<file path="src/rtl/mac_tx_pkg.sv">
// Shared constants, state encoding and the byte-wide CRC-32 step for the MAC transmit path.
package mac_tx_pkg;

    localparam logic [7:0]  C_PREAMBLE    = 8'h55;
    localparam logic [7:0]  C_SFD         = 8'hD5;
    localparam int          C_MIN_PAYLOAD = 46;
    localparam logic [31:0] C_CRC_POLY    = 32'hEDB88320;
    localparam logic [31:0] C_CRC_INIT    = 32'hFFFFFFFF;
    localparam logic [15:0] C_ETH_IPV4    = 16'h0800;
    localparam logic [15:0] C_ETH_ARP     = 16'h0806;

    typedef enum logic [2:0] {
        S_IDLE, S_PRE, S_HDR, S_PAY, S_PAD, S_FCS, S_IFG
    } state_t;

    // One reflected CRC-32 byte step, LSB of the data byte enters first.
    function automatic logic [31:0] crc32_byte(input logic [31:0] crc, input logic [7:0] data);
        logic [31:0] c;
        c = crc ^ {24'h0, data};
        for (int i = 0; i < 8; i++)
            c = c[0] ? ((c >> 1) ^ C_CRC_POLY) : (c >> 1);
        return c;
    endfunction

endpackage

</file>
<file path="src/rtl/crc32_d8.sv">
// Byte-wide reflected CRC-32 register; clr has priority over en. Output is the raw
// running remainder, the caller inverts it to form the FCS.
module crc32_d8
    import mac_tx_pkg::*;
(
    input  logic        clk,
    input  logic        rst_n,
    input  logic        clr,
    input  logic        en,
    input  logic [7:0]  data,
    output logic [31:0] crc
);

    always_ff @(posedge clk or negedge rst_n) begin
        if (!rst_n)
            crc <= C_CRC_INIT;
        else if (clr)
            crc <= C_CRC_INIT;
        else if (en)
            crc <= crc32_byte(crc, data);
    end

endmodule

</file>
<file path="src/rtl/mac_tx.sv">
// Ethernet transmit framer: buffers payload while preamble and header go out, then
// emits payload, zero pad, FCS and the inter-frame gap on a GMII-style byte stream.
module mac_tx
    import mac_tx_pkg::*;
#(
    parameter logic [47:0] P_SOURCE_MAC = 48'h00_0A_35_01_FE_C0,
    parameter int          P_IFG        = 12,
    parameter int          P_FIFO_DEPTH = 32
) (
    input  logic        i_clk,
    input  logic        i_rst,
    input  logic [47:0] i_target_mac,
    input  logic        i_target_valid,
    input  logic [47:0] i_source_mac,
    input  logic        i_source_valid,
    input  logic [15:0] i_send_type,
    input  logic [15:0] i_send_len,
    input  logic [7:0]  i_send_data,
    input  logic        i_send_last,
    input  logic        i_send_valid,
    output logic        o_send_ready,
    output logic [7:0]  o_gmii_data,
    output logic        o_gmii_valid,
    output logic        o_len_err,
    output logic        o_drop
);

    localparam int AW = $clog2(P_FIFO_DEPTH);

    state_t        state;
    logic [47:0]   target_mac, source_mac;
    logic [111:0]  hdr_sr;
    logic [15:0]   cnt, len_q;
    logic [10:0]   pay_cnt, pay_nxt;
    logic          frame_open, discard;
    logic [8:0]    mem [P_FIFO_DEPTH];
    logic [AW:0]   wr_ptr, rd_ptr;
    logic [8:0]    rd_entry;
    logic          fifo_empty, fifo_full, start, underrun, pop, wr_req, wr_en;
    logic [31:0]   crc, fcs;
    logic          crc_en;
    logic [7:0]    crc_byte;

    assign fifo_empty   = (wr_ptr == rd_ptr);
    assign fifo_full    = (wr_ptr[AW] != rd_ptr[AW]) && (wr_ptr[AW-1:0] == rd_ptr[AW-1:0]);
    // frame_open also gates ready so beats discarded after an underrun never open a frame
    assign o_send_ready = (state == S_IDLE) && fifo_empty && !frame_open;
    assign start        = i_send_valid && o_send_ready;
    assign underrun     = (state == S_PAY) && fifo_empty;
    assign pop          = (state == S_PAY) && !fifo_empty;
    assign wr_req       = i_send_valid && (start || (frame_open && !discard && !underrun));
    assign wr_en        = wr_req && !fifo_full;
    assign rd_entry     = mem[rd_ptr[AW-1:0]];
    assign pay_nxt      = (pay_cnt == 11'h7FF) ? pay_cnt : pay_cnt + 11'd1;
    assign fcs          = ~crc;

    always_ff @(posedge i_clk or negedge i_rst) begin
        if (!i_rst) begin
            target_mac <= 48'hFF_FF_FF_FF_FF_FF;
            source_mac <= P_SOURCE_MAC;
        end else begin
            if (i_target_valid) target_mac <= i_target_mac;
            if (i_source_valid) source_mac <= i_source_mac;
        end
    end

    always_ff @(posedge i_clk) begin
        if (wr_en) mem[wr_ptr[AW-1:0]] <= {i_send_last, i_send_data};
    end

    always_ff @(posedge i_clk or negedge i_rst) begin
        if (!i_rst) begin
            wr_ptr <= '0;
            rd_ptr <= '0;
        end else begin
            if (wr_en) wr_ptr <= wr_ptr + (AW+1)'(1);
            if (pop)   rd_ptr <= rd_ptr + (AW+1)'(1);
        end
    end

    // Upstream-side frame tracking, independent of how far the wire side has got.
    always_ff @(posedge i_clk or negedge i_rst) begin
        if (!i_rst) begin
            frame_open <= 1'b0;
            discard    <= 1'b0;
        end else if (start) begin
            frame_open <= !i_send_last;
            discard    <= 1'b0;
        end else if (i_send_valid && frame_open && i_send_last) begin
            frame_open <= 1'b0;
            discard    <= 1'b0;
        end else if (underrun && frame_open) begin
            discard    <= 1'b1;
        end
    end

    always_comb begin
        crc_byte = 8'h00;
        crc_en   = 1'b0;
        case (state)
            S_HDR: begin crc_byte = hdr_sr[111:104]; crc_en = 1'b1; end
            S_PAY: begin crc_byte = rd_entry[7:0];   crc_en = !fifo_empty; end
            S_PAD: crc_en = 1'b1;
            default: ;
        endcase
    end

    crc32_d8 u_crc (
        .clk   (i_clk),
        .rst_n (i_rst),
        .clr   (start),
        .en    (crc_en),
        .data  (crc_byte),
        .crc   (crc)
    );

    always_ff @(posedge i_clk or negedge i_rst) begin
        if (!i_rst) begin
            state        <= S_IDLE;
            cnt          <= '0;
            len_q        <= '0;
            pay_cnt      <= '0;
            hdr_sr       <= '0;
            o_gmii_data  <= '0;
            o_gmii_valid <= 1'b0;
            o_len_err    <= 1'b0;
            o_drop       <= 1'b0;
        end else begin
            o_len_err <= 1'b0;
            o_drop    <= (i_send_valid && !start && !frame_open) || (wr_req && fifo_full);
            case (state)
                S_IDLE: begin
                    o_gmii_valid <= 1'b0;
                    o_gmii_data  <= 8'h00;
                    if (start) begin
                        state        <= S_PRE;
                        cnt          <= 16'd1;
                        len_q        <= i_send_len;
                        pay_cnt      <= '0;
                        hdr_sr       <= {target_mac, source_mac, i_send_type};
                        o_gmii_valid <= 1'b1;
                        o_gmii_data  <= C_PREAMBLE;
                    end
                end
                S_PRE: begin
                    o_gmii_data <= (cnt == 16'd7) ? C_SFD : C_PREAMBLE;
                    cnt         <= (cnt == 16'd7) ? 16'd0 : cnt + 16'd1;
                    if (cnt == 16'd7) state <= S_HDR;
                end
                S_HDR: begin
                    o_gmii_data <= hdr_sr[111:104];
                    hdr_sr      <= {hdr_sr[103:0], 8'h00};
                    cnt         <= (cnt == 16'd13) ? 16'd0 : cnt + 16'd1;
                    if (cnt == 16'd13) state <= S_PAY;
                end
                S_PAY: begin
                    if (fifo_empty) begin
                        // underrun: abandon the frame without an FCS
                        o_gmii_valid <= 1'b0;
                        o_gmii_data  <= 8'h00;
                        o_len_err    <= 1'b1;
                        cnt          <= '0;
                        state        <= S_IFG;
                    end else begin
                        o_gmii_data <= rd_entry[7:0];
                        pay_cnt     <= pay_nxt;
                        if (rd_entry[8]) begin
                            o_len_err <= ({5'd0, pay_nxt} != len_q);
                            cnt       <= '0;
                            state     <= (pay_nxt < 11'(C_MIN_PAYLOAD)) ? S_PAD : S_FCS;
                        end
                    end
                end
                S_PAD: begin
                    o_gmii_data <= 8'h00;
                    pay_cnt     <= pay_nxt;
                    if (pay_nxt >= 11'(C_MIN_PAYLOAD)) state <= S_FCS;
                end
                S_FCS: begin
                    o_gmii_data <= fcs[{cnt[1:0], 3'b000} +: 8];
                    cnt         <= (cnt == 16'd3) ? 16'd0 : cnt + 16'd1;
                    if (cnt == 16'd3) state <= S_IFG;
                end
                S_IFG: begin
                    o_gmii_valid <= 1'b0;
                    o_gmii_data  <= 8'h00;
                    cnt          <= cnt + 16'd1;
                    if (cnt == 16'(P_IFG - 1)) state <= S_IDLE;
                end
                default: state <= S_IDLE;
            endcase
        end
    end

endmodule

</file>
<file path="config.mk">
export PLATFORM = asap7
export DESIGN_NAME = mac_tx
export DESIGN_NICKNAME = d
export VERILOG_FILES = /design/src/rtl/mac_tx_pkg.sv /design/src/rtl/crc32_d8.sv /design/src/rtl/mac_tx.sv
export SDC_FILE = /design/constraint.sdc
export NUM_CORES = 1
export LEC_CHECK = 0
export BUFFER_PORTS_ARGS = -buffer_cell BUFx2_ASAP7_75t_R
export CORE_ASPECT_RATIO = 0.75
export CORE_MARGIN = 2
export CORE_UTILIZATION = 55
export CORNER = WC
export CTS_CLUSTER_DIAMETER = 8
export DETAILED_ROUTE_END_ITERATION = 8
export PLACE_DENSITY = 0.84
export SYNTH_ARGS = -nofsm -noshare
export SYNTH_HDL_FRONTEND = slang
export SYNTH_SLANG_ARGS = --single-unit
</file>
<file path="constraint.sdc">
# times in ps, capacitances in fF
create_clock -name i_clk -period 1563 [get_ports i_clk]
set_input_delay 390.75 -clock i_clk [delete_from_list [all_inputs] [get_ports i_clk]]
set_output_delay 390.75 -clock i_clk [all_outputs]
set_load 1 [all_outputs]
</file>
## Yosys cells after proc, flatten, opt, wreduce, memory -nomap -nowiden

Memory sizes are Yosys's and may differ from the RTL's.
Index checks and enable logic that the tools add are counted.

- Memories: 1
- Bits of input ports: 142
- Logic and storage cells: 152
- Bits in registers: 311
- RAM bits: 288
- Output and inout port bits: 12

- Bitwise gates (word level): 10
- Eq/ne operators: 24
- Shifts and indexed selects: 1
- Order comparisons: 2
- Add/subtract/negate cells: 4
- Mux-type cells: 52
- Reduce and logical (&&, ||, !) cells: 42

Memories:

| memory | words | width | rd ports | clocked after Yosys merged registers in | write ports | RTL line | text |
|---|---|---|---|---|---|---|---|
| mem | 32 | 9 | 1 | 0 | 1 | mac_tx.sv:36 | `logic [8:0] mem [P_FIFO_DEPTH];` |

Operator list:

| operator | number |
|---|---|
| $mux 32 | 10 |
| $pmux 112 s2 | 1 |
| $mux 112 | 1 |
| $not 13->14 | 8 |
| $mux 16 | 6 |
| $pmux 16 s6 | 1 |
| $pmux 8 s6 | 1 |
| $mux 11 | 3 |
| $pmux 11 s3 | 1 |
| $eq 16x4->1 const B | 2 |
| $not 32->32 | 1 |
| $shiftx 32x6->8 | 1 |
| $xor 32x8->32 | 1 |
| $mux 3 | 8 |
| $pmux 3 s7 | 1 |
| $add 16x1->16 const B | 1 |
| $eq 16x2->1 const B | 1 |
| $eq 16x3->1 const B | 1 |
| $logic_and 1x1->1 | 16 |
| $mux 8 | 2 |
| $ne 11x16->1 | 1 |
| $ne 2x2->1 const B | 8 |
| $pmux 8 s2 | 1 |
| $mux 1 | 13 |
| other kinds (25) | 45 |

## Longest topological paths before layout

Gate-level depths: netlist of run 1.

- Depth in word-level cells: 21
- Depth in mapped cells: 16
- Depth with buffers taken out: 10

## By module

From an unflattened synthesis of run 1, not the netlist that was laid out.

- Cells, all modules: 3206
- Area total of the unflattened synthesis: 448.525 um2

Modules (own cells, without submodules):

| module | instances | area each (um2) | sequential area each (um2) | cells each |
|---|---|---|---|---|
| mac_tx | 1 | 416.099 | 189.744 | 2999 |
| crc32_d8 | 1 | 32.426 | 12.131 | 207 |

## Worst setup path after synthesis of run 1

OpenSTA, ideal clock, no wires.

- Path kind: register to output
- Start: register rd_ptr[0]
- End: output port o_send_ready
- Path buffers: 4
- Path slack: 720.7 ps
- Required time: 1172.2 ps
- Data arrival time: 451.6 ps
- Stages on the path, launching flop included: 9
- Cell sequence: DFFASRHQNx1 -> BUFx12f -> BUFx12f -> BUFx3 -> XNOR2x2 -> AND5x2 -> AND2x2 -> BUFx2 -> AND3x1

- Word-level cells in the longest chain between the ends: 3

RTL lines:

| element | RTL line | text |
|---|---|---|
| start: declaration | mac_tx.sv:37 | `logic [AW:0] wr_ptr, rd_ptr;` |
| start signal: assignment | mac_tx.sv:77 | `if (pop) rd_ptr <= rd_ptr + (AW+1)'(1);` |
| $eq 6x6->1 | mac_tx.sv:44 | `assign fifo_empty = (wr_ptr == rd_ptr);` |
| $logic_and 1x1->1 (2 in series) | mac_tx.sv:47 | `assign o_send_ready = (state == S_IDLE) && fifo_empty && !frame_open;` |
| end: declaration | mac_tx.sv:21 | `output logic o_send_ready,` |

No other way between the ends.

## Final worst setup path of run 1

Same ends and word-level chain as after synthesis.

==> impl_results.md, run 1 <==
- Post-Place Cell Area: 453 um2
- Worst path slowest cell: DFFASRHQNx1
- Routability cong.: slightly below 0.6
- Clock sink count: 599
- Type of origin of the critical path: register
- H-tree depth: 2
- Layout cell share with drive strength beyond 1: 20.7%
- Critical path endpoint category: output port
- CP Data Required Time: 1172 ps
- Yosys warnings: 1
- Area growth, synth to finish: 6.96%
- FP Rows: 90
- Non-Filler Instances: 3720
- Crit-path leading delay family: simple AND/OR/NAND/NOR gates
- #FFs+latches synth: around 600
- Setup Fix Bufs, Post-CTS: 0
- DRT antenna net count: 0
- Die width: 36.6 um
- Pre-antenna DRT Iters: 4
- DIE HEIGHT: 28.5 um
- Syn_area_per_cell: 0.138 um2
- Total Routing Usage GR: 10.3%
- Drt drc: 0
- First-pass GRT wire length: between 10 and 15 mm
- Placed cells: 3654
- Die footprint: roughly 1000 um2
- Hold Violations, Final: 0
- Leak Pwr: 5560 nW
- Count of distinct cell types in the synthesized netlist: 46
- Via-to-Cell Ratio: 7.96
- Max Freq: 879 MHz
- Core Area: 791 um2
- Fin util: 59.4%
- Initial Utilization: 55.5%
- Status: completed
- CTS tree: done
- CP Buf/Inv Count: 2
- Pins Over Slew Limit: 0
- Post-DP HPWL: 6.19 mm
- Initial drt markers: 1006
- Ys flop type: DFFASRHQNx1
- Tot Pwr: just over 0.6 mW
- Maximum root-to-sink buffer count: 3
- I/O Buffers: 153
- CTS Hold Bufs: 0
- Power Density: 1320 nW/um2
- Root buf cell: BUFx8
- WP data arrival: 747 ps
- Hold Crit Class: register to register
- Share of flip-flops with an asynchronous set or reset: 51.9%
- Setup violations, final: 0
- Clock latency on the worst-skew pair: between 100 and 150 ps
- DR WL/cell: 2.48 um
- Post-Syn Instances: 3194
- Vias post-DR: 29600
- Final worst-path cycle share: between 70% and 80%
- Sequential fraction of the synthesis area: between 40% and 50%
- Worst Path Max Fanout: 87
- # diodes: 0
- RSZ-0062 raised after global routing: false
- Tmin final: 1137 ps
- Vias in the first global route: 25800
- Post-layout instance area: 470 um2
- Detailed Route WL: just over 9 mm
- Worst-Margin Slew: 280 ps
- Setup TNS: 0 ps
- NumNets Final: 3608
- Largest net degree at the start of global routing: 88
- Grt ovf: 0
- Crit-path cells: BUFx5 > XNOR2x2 > AND5x2 > AND2x2 > AND3x1 > BUFx2
- Worst path max stage delay: 150 ps
- Post-CTS Resized: 0
- Max-cap viol count: 0
- Slew HR: 12.4%
- Clk slew on worst S/H paths: ~26 ps
- IO Count: 154
- Crit path kind: register to output port
- Mapped cell area: 439 um2
- Inserted Clock Buffers: 36
- Clock Skew: 16.0 ps
- VDD IR max: 1440 uV
-- power by group --
part | switching, mW | internal [mW] | total [mW]
clock | 0.133 | 0.142 | 0.275
combinational | 0.0181 | 0.0116 | 0.0333
sequential | 0.00469 | 0.303 | 0.310
-- cells in the mapped netlist (17+ instances only) --
cell | number | area share [%]
AOI21x1 | 35 | 0.93
OA21x2 | 45 | 1.0
AO22x1 | 22 | 0.66
OA211x2 | 211 | 5.6
BUFx3 | 29 | 0.58
INVx1 | 238 | 2.4
BUFx2 | 229 | 3.8
NAND2x1 | 261 | 5.2
DFFHQNx1 | 288 | 19
AND3x1 | 68 | 1.4
OAI21x1 | 28 | 0.74
AO21x1 | 590 | 12
OR3x1 | 94 | 1.9
DFFASRHQNx1 | 311 | 27
XOR2x2 | 17 | 0.62
AND2x2 | 82 | 1.6
NOR2x1 | 420 | 8.4
XNOR2x2 | 58 | 2.1
-- registers in the layout, indices dropped and copies added (netlist names) --
signal / cells
cnt: 16
discard: 1
frame_open: 1
hdr_sr: 112
len_q: 16
mem: 288
o_drop: 1
o_gmii_data: 8
o_gmii_valid: 1
o_len_err: 1
pay_cnt: 11
rd_ptr: 6
source_mac: 48
state: 3
target_mac: 48
u_crc.crc: 32
wr_ptr: 6
-- final timing paths --
kind	start	endpoint	slack [ps]	cells after the start
worst max-delay path	rd_ptr[0]$_DFFE_PN0P_	o_send_ready	426	6
worst min-delay path	hdr_sr[10]$_DFFE_PN0P_	hdr_sr[10]$_DFFE_PN0P_	84	1
worst max register to register	rd_ptr[0]$_DFFE_PN0P_	u_crc.crc[25]$_DFFE_PN1P_	451	12
worst min register to register	hdr_sr[10]$_DFFE_PN0P_	hdr_sr[10]$_DFFE_PN0P_	84	1
max in group asynchronous	i_rst	target_mac[20]$_DFFE_PN1P_	920	3
min in group asynchronous	i_rst	hdr_sr[37]$_DFFE_PN0P_	267	1
-- worst reg2reg max path: stages (launching register included) --
cell	delay, ps
DFFASRHQNx1	151
BUFx5	128
BUFx2	143
AND2x2	93
AO21x1	33
AO22x1	42
OR3x1	63
AO33x2	71
OR5x1	114
XNOR2x2	79
XOR2x2	71
AND3x1	45
OA31x2	43
-- final cells by class --
type	count	area, um2
Fill cell	3828	321
Tie cell	311	13.6
Sequential cell	599	202
Clock buffer	51	13.0
Multi-Input combinational cell	2089	206
Inverter	239	10.5
Timing Repair Buffer	190	14.6
Clock inverter	15	3.54
Tap cell	226	6.59
-- placed cells by master (no fill, tap or decap), types with 68 or more instances in the layout --
cell type	n
OR3x1	94
NAND2x1	261
AND3x1	68
BUFx2	176
TIEHIx1	311
INVx1	238
DFFASRHQNx1	311
NOR2x1	420
AND2x2	82
AO21x1	589
DFFHQNx1	288
OA211x2	211
-- per-stage QoR --
stage,worst slack [ps],hold slack (ps)
floorplan,721,80.6
global placement,433,83.4
detailed placement,416,84.5
CTS,419,84.2
global route,393,87.1
finish,426,84.4
-- logic make-up after synthesis --
kind of cell	after synthesis	share of synthesized area, %
compound gates	1015	23.8
simple gates	997	20.4
flops	599	46.0
buf+inv	505	7.10
xor+xnor	77	2.82
other cells	1	0.00996
-- routing by layer --
layer / wire length, um / global-route usage (%)
M5: 255 / 2.05
M4: 1380 / 2.87
M6: 8 / 0.00580
M7: 4 / 0.0432
M2: 3370 / 26.6
M3: 4210 / 19.3
(Power assumes the default switching activity.)
==> inputs of run 2 (changes only) <==
PLACE_DENSITY = 0.86   (was 0.84)
clock period = 982 ps   (was 1563 ps; I/O delays follow)
==> impl_results.md, run 2 (synthesis results as in run 1) <==
- Status: completed (unchanged)
- Vias post-DR: 30000 (was 29600)
- Clock sink count: 599 (unchanged)
- Setup violations, final: 0 (unchanged)
- First-pass GRT wire length: 14.2 mm (about the same)
- FF-to-FF Start: rd_ptr[0]$_DFFE_PN0P_ (unchanged)
- Max reg flops: 288 (unchanged)
- Crit path kind: register to register (was register to output port)
- Post-DP HPWL: 6.34 mm (was 6.19 mm)
- R2R depth: 12 (unchanged)
- VDD IR max: 2520 uV (was 1440 uV)
- Hold depth: 1 (unchanged)
- RSZ-0062 raised after global routing: false (unchanged)
- Setup WS pre-CTS: 105 ps (was 416 ps)
- DR WL/cell: 2.47 um (was 2.48 um)
- Inserted Clock Buffers: 34 (was 36)
- Final worst setup slack: 82.7 ps (was 426 ps)
- Max Freq: 1110 MHz
- Hold Crit Class: register to register (unchanged)
- Clk pwr share: 42.5% (was 44.5%)
- Clock latency on the worst-skew pair: 135 ps (was 141 ps)
- Drt drc: 0 (unchanged)
- Final worst-path cycle share: between 90 and 100%
- Vias in the first global route: 25800 (about the same)
- Psw: 0.240 mW (was 0.156 mW)
- Via-to-Cell Ratio: 8.05 (was 7.96)
- Initial drt markers: 918 (was 1006)
- Core Area: 791 um2 (unchanged)
- Int Power: 0.700 mW (was 0.457 mW)
- Power Density: 2010 nW/um2 (was 1320 nW/um2)
- Pins Over Slew Limit: 0 (unchanged)
- HP Start: hdr_sr[12]$_DFFE_PN0P_ (was hdr_sr[10]$_DFFE_PN0P_)
- Hold Violations, Final: 0 (unchanged)
- Clk slew on worst S/H paths: 26 ps (about the same)
- Die footprint: 1040 um2 (unchanged)
- I/O Buffers: 153 (unchanged)
- Layout cell share with drive strength beyond 1: 21.0% (was 20.7%)
- CP Data Required Time: 1072 ps (was 1172 ps)
- Type of origin of the critical path: register (unchanged)
- Worst Path Max Fanout: 63 (was 87)
- Total Routing Usage GR: 10.3% (about the same)
- Die width: 36.6 um (unchanged)
- Root buf cell: BUFx8 (unchanged)
- NumNets Final: 3625 (was 3608)
- CTS Hold Bufs: 0 (unchanged)
- Logic pwr share: 5.4% (about the same)
- Terminus of the critical flop-to-flop path: u_crc.crc[21]$_DFFE_PN1P_ (was u_crc.crc[25]$_DFFE_PN1P_)
- Initial Utilization: 55.5% (unchanged)
- Largest net degree at the start of global routing: 91 (was 88)
- IO Count: 154 (unchanged)
- Sw frac: 25.4% (was 25.2%)
- WP data arrival: 990 ps (was 747 ps)
- Critical path endpoint category: register (was output port)
- Most common cell after layout, fill and taps aside: AO21x1 (unchanged)
- Worst-Margin Slew: 288 ps (was 280 ps)
- Reg power frac: 52.0% (was 50.1%)
- Setup Fix Bufs, Post-CTS: 0 (unchanged)
- Setup TNS: 0 ps (unchanged)
- Area growth, synth to finish: 6.84% (was 6.96%)
- Pre-antenna DRT Iters: 4 (unchanged)
- Post-CTS Resized: 0 (unchanged)
- Grt ovf: 0 (unchanged)
- Slew HR: 9.85% (was 12.4%)
- Maximum root-to-sink buffer count: 3 (unchanged)
- Routability cong.: 0.592 (was 0.582)
- CTS tree: done (unchanged)
- DIE HEIGHT: 28.5 um (unchanged)
- Clock Skew: 14.0 ps (was 16.0 ps)
- DRT antenna net count: 0 (unchanged)
- H-tree depth: 2 (unchanged)
- Tmin final: 899 ps
- Detailed Route WL: 9.23 mm (about the same)
- Max-cap viol count: 0 (unchanged)
- Most frequent cells in the layout: AO21x1 (589), NOR2x1 (420), DFFASRHQNx1 (311), TIEHIx1 (311), DFFHQNx1 (288) (unchanged)
- Register-to-register setup slack: 83 ps (was 451 ps)
- FP Rows: 90 (unchanged)
- # diodes: 0 (unchanged)
- Leak Pwr: 5580 nW (was 5560 nW)
- Hold Path End: hdr_sr[12]$_DFFE_PN0P_ (was hdr_sr[10]$_DFFE_PN0P_)
[run 2: changes by cell type in the layout (fill, tap and decap cells not counted), moves of 3 or more]
cell and change:
INVx3 +4, BUFx2 +15, BUFx6f +8, BUFx10 -3
[run 2: worst max-delay path by stage]
stage | start | to | cells after the start
after floorplan | rd_ptr[0]$_DFFE_PN0P_ | u_crc.crc[21]$_DFFE_PN1P_ | 12
after global placement | rd_ptr[0]$_DFFE_PN0P_ | u_crc.crc[21]$_DFFE_PN1P_ | 12
after detailed placement | rd_ptr[0]$_DFFE_PN0P_ | u_crc.crc[21]$_DFFE_PN1P_ | 12
after CTS | rd_ptr[0]$_DFFE_PN0P_ | o_send_ready | 6
after global routing | rd_ptr[0]$_DFFE_PN0P_ | o_send_ready | 6
final | rd_ptr[0]$_DFFE_PN0P_ | u_crc.crc[21]$_DFFE_PN1P_ | 12
[run 2: final cells by class]
class,instances,area (um2)
well taps,226,6.59
tie cells,311,13.6
flip-flops and latches,599,202
clock buffers,45,11.5
multi-input cells,2089,206
repair buffers,209,16.4
clock inverters,16,2.62
inverters,239,10.5
fillers,3744,322
[run 2: per-layer routing]
layer | global-route usage (%) | wire length (um) | vias up
M6 | 0 | 4 | 0
M7 | 0 | 0 | -
M1 | - | - | 11000
M2 | 26.4 | 3340 | 16400
M4 | 2.76 | 1400 | 204
M3 | 19.4 | 4210 | 2399
M5 | 2.16 | 272 | 6
[run 2: metrics by stage]
| step | area [um2] | total power [mW] | instances | hold WS (ps) | util, % |
|---|---|---|---|---|---|
| after floorplan | 453 | 0.538 | 3504 | 80.6 | - |
| after global placement | 455 | 0.556 | 3673 | 82.7 | 57.5 |
| after detailed placement | 455 | 0.556 | 3673 | 83.7 | 57.5 |
| after CTS | 469 | 0.946 | 3734 | 83.3 | 59.3 |
| after global routing | 469 | 0.966 | 3734 | 88.1 | 59.3 |
| final | 469 | 0.945 | 3734 | 82.5 | 59.3 |
[run 2: worst max-delay path, stage by stage, from the launching register on]
cell and delay, ps:
DFFASRHQNx1 114, BUFx6f 74, BUFx2 80, NAND2x1 20, OA211x2 53, OR3x1 60
AO21x1 48, AND5x1 44, OR5x1 117, XNOR2x2 69, XOR2x2 66, XNOR2x2 60
AOI22x1 21
[run 2: power groups by stage]
stage / logic [mW] / registers [mW] / clock network [mW]
after global routing: 0.0544 / 0.492 / 0.419
after detailed placement: 0.0506 / 0.506 / 0
final: 0.0512 / 0.492 / 0.402
after CTS: 0.0508 / 0.492 / 0.403
after floorplan: 0.0338 / 0.505 / 0
after global placement: 0.0501 / 0.506 / 0
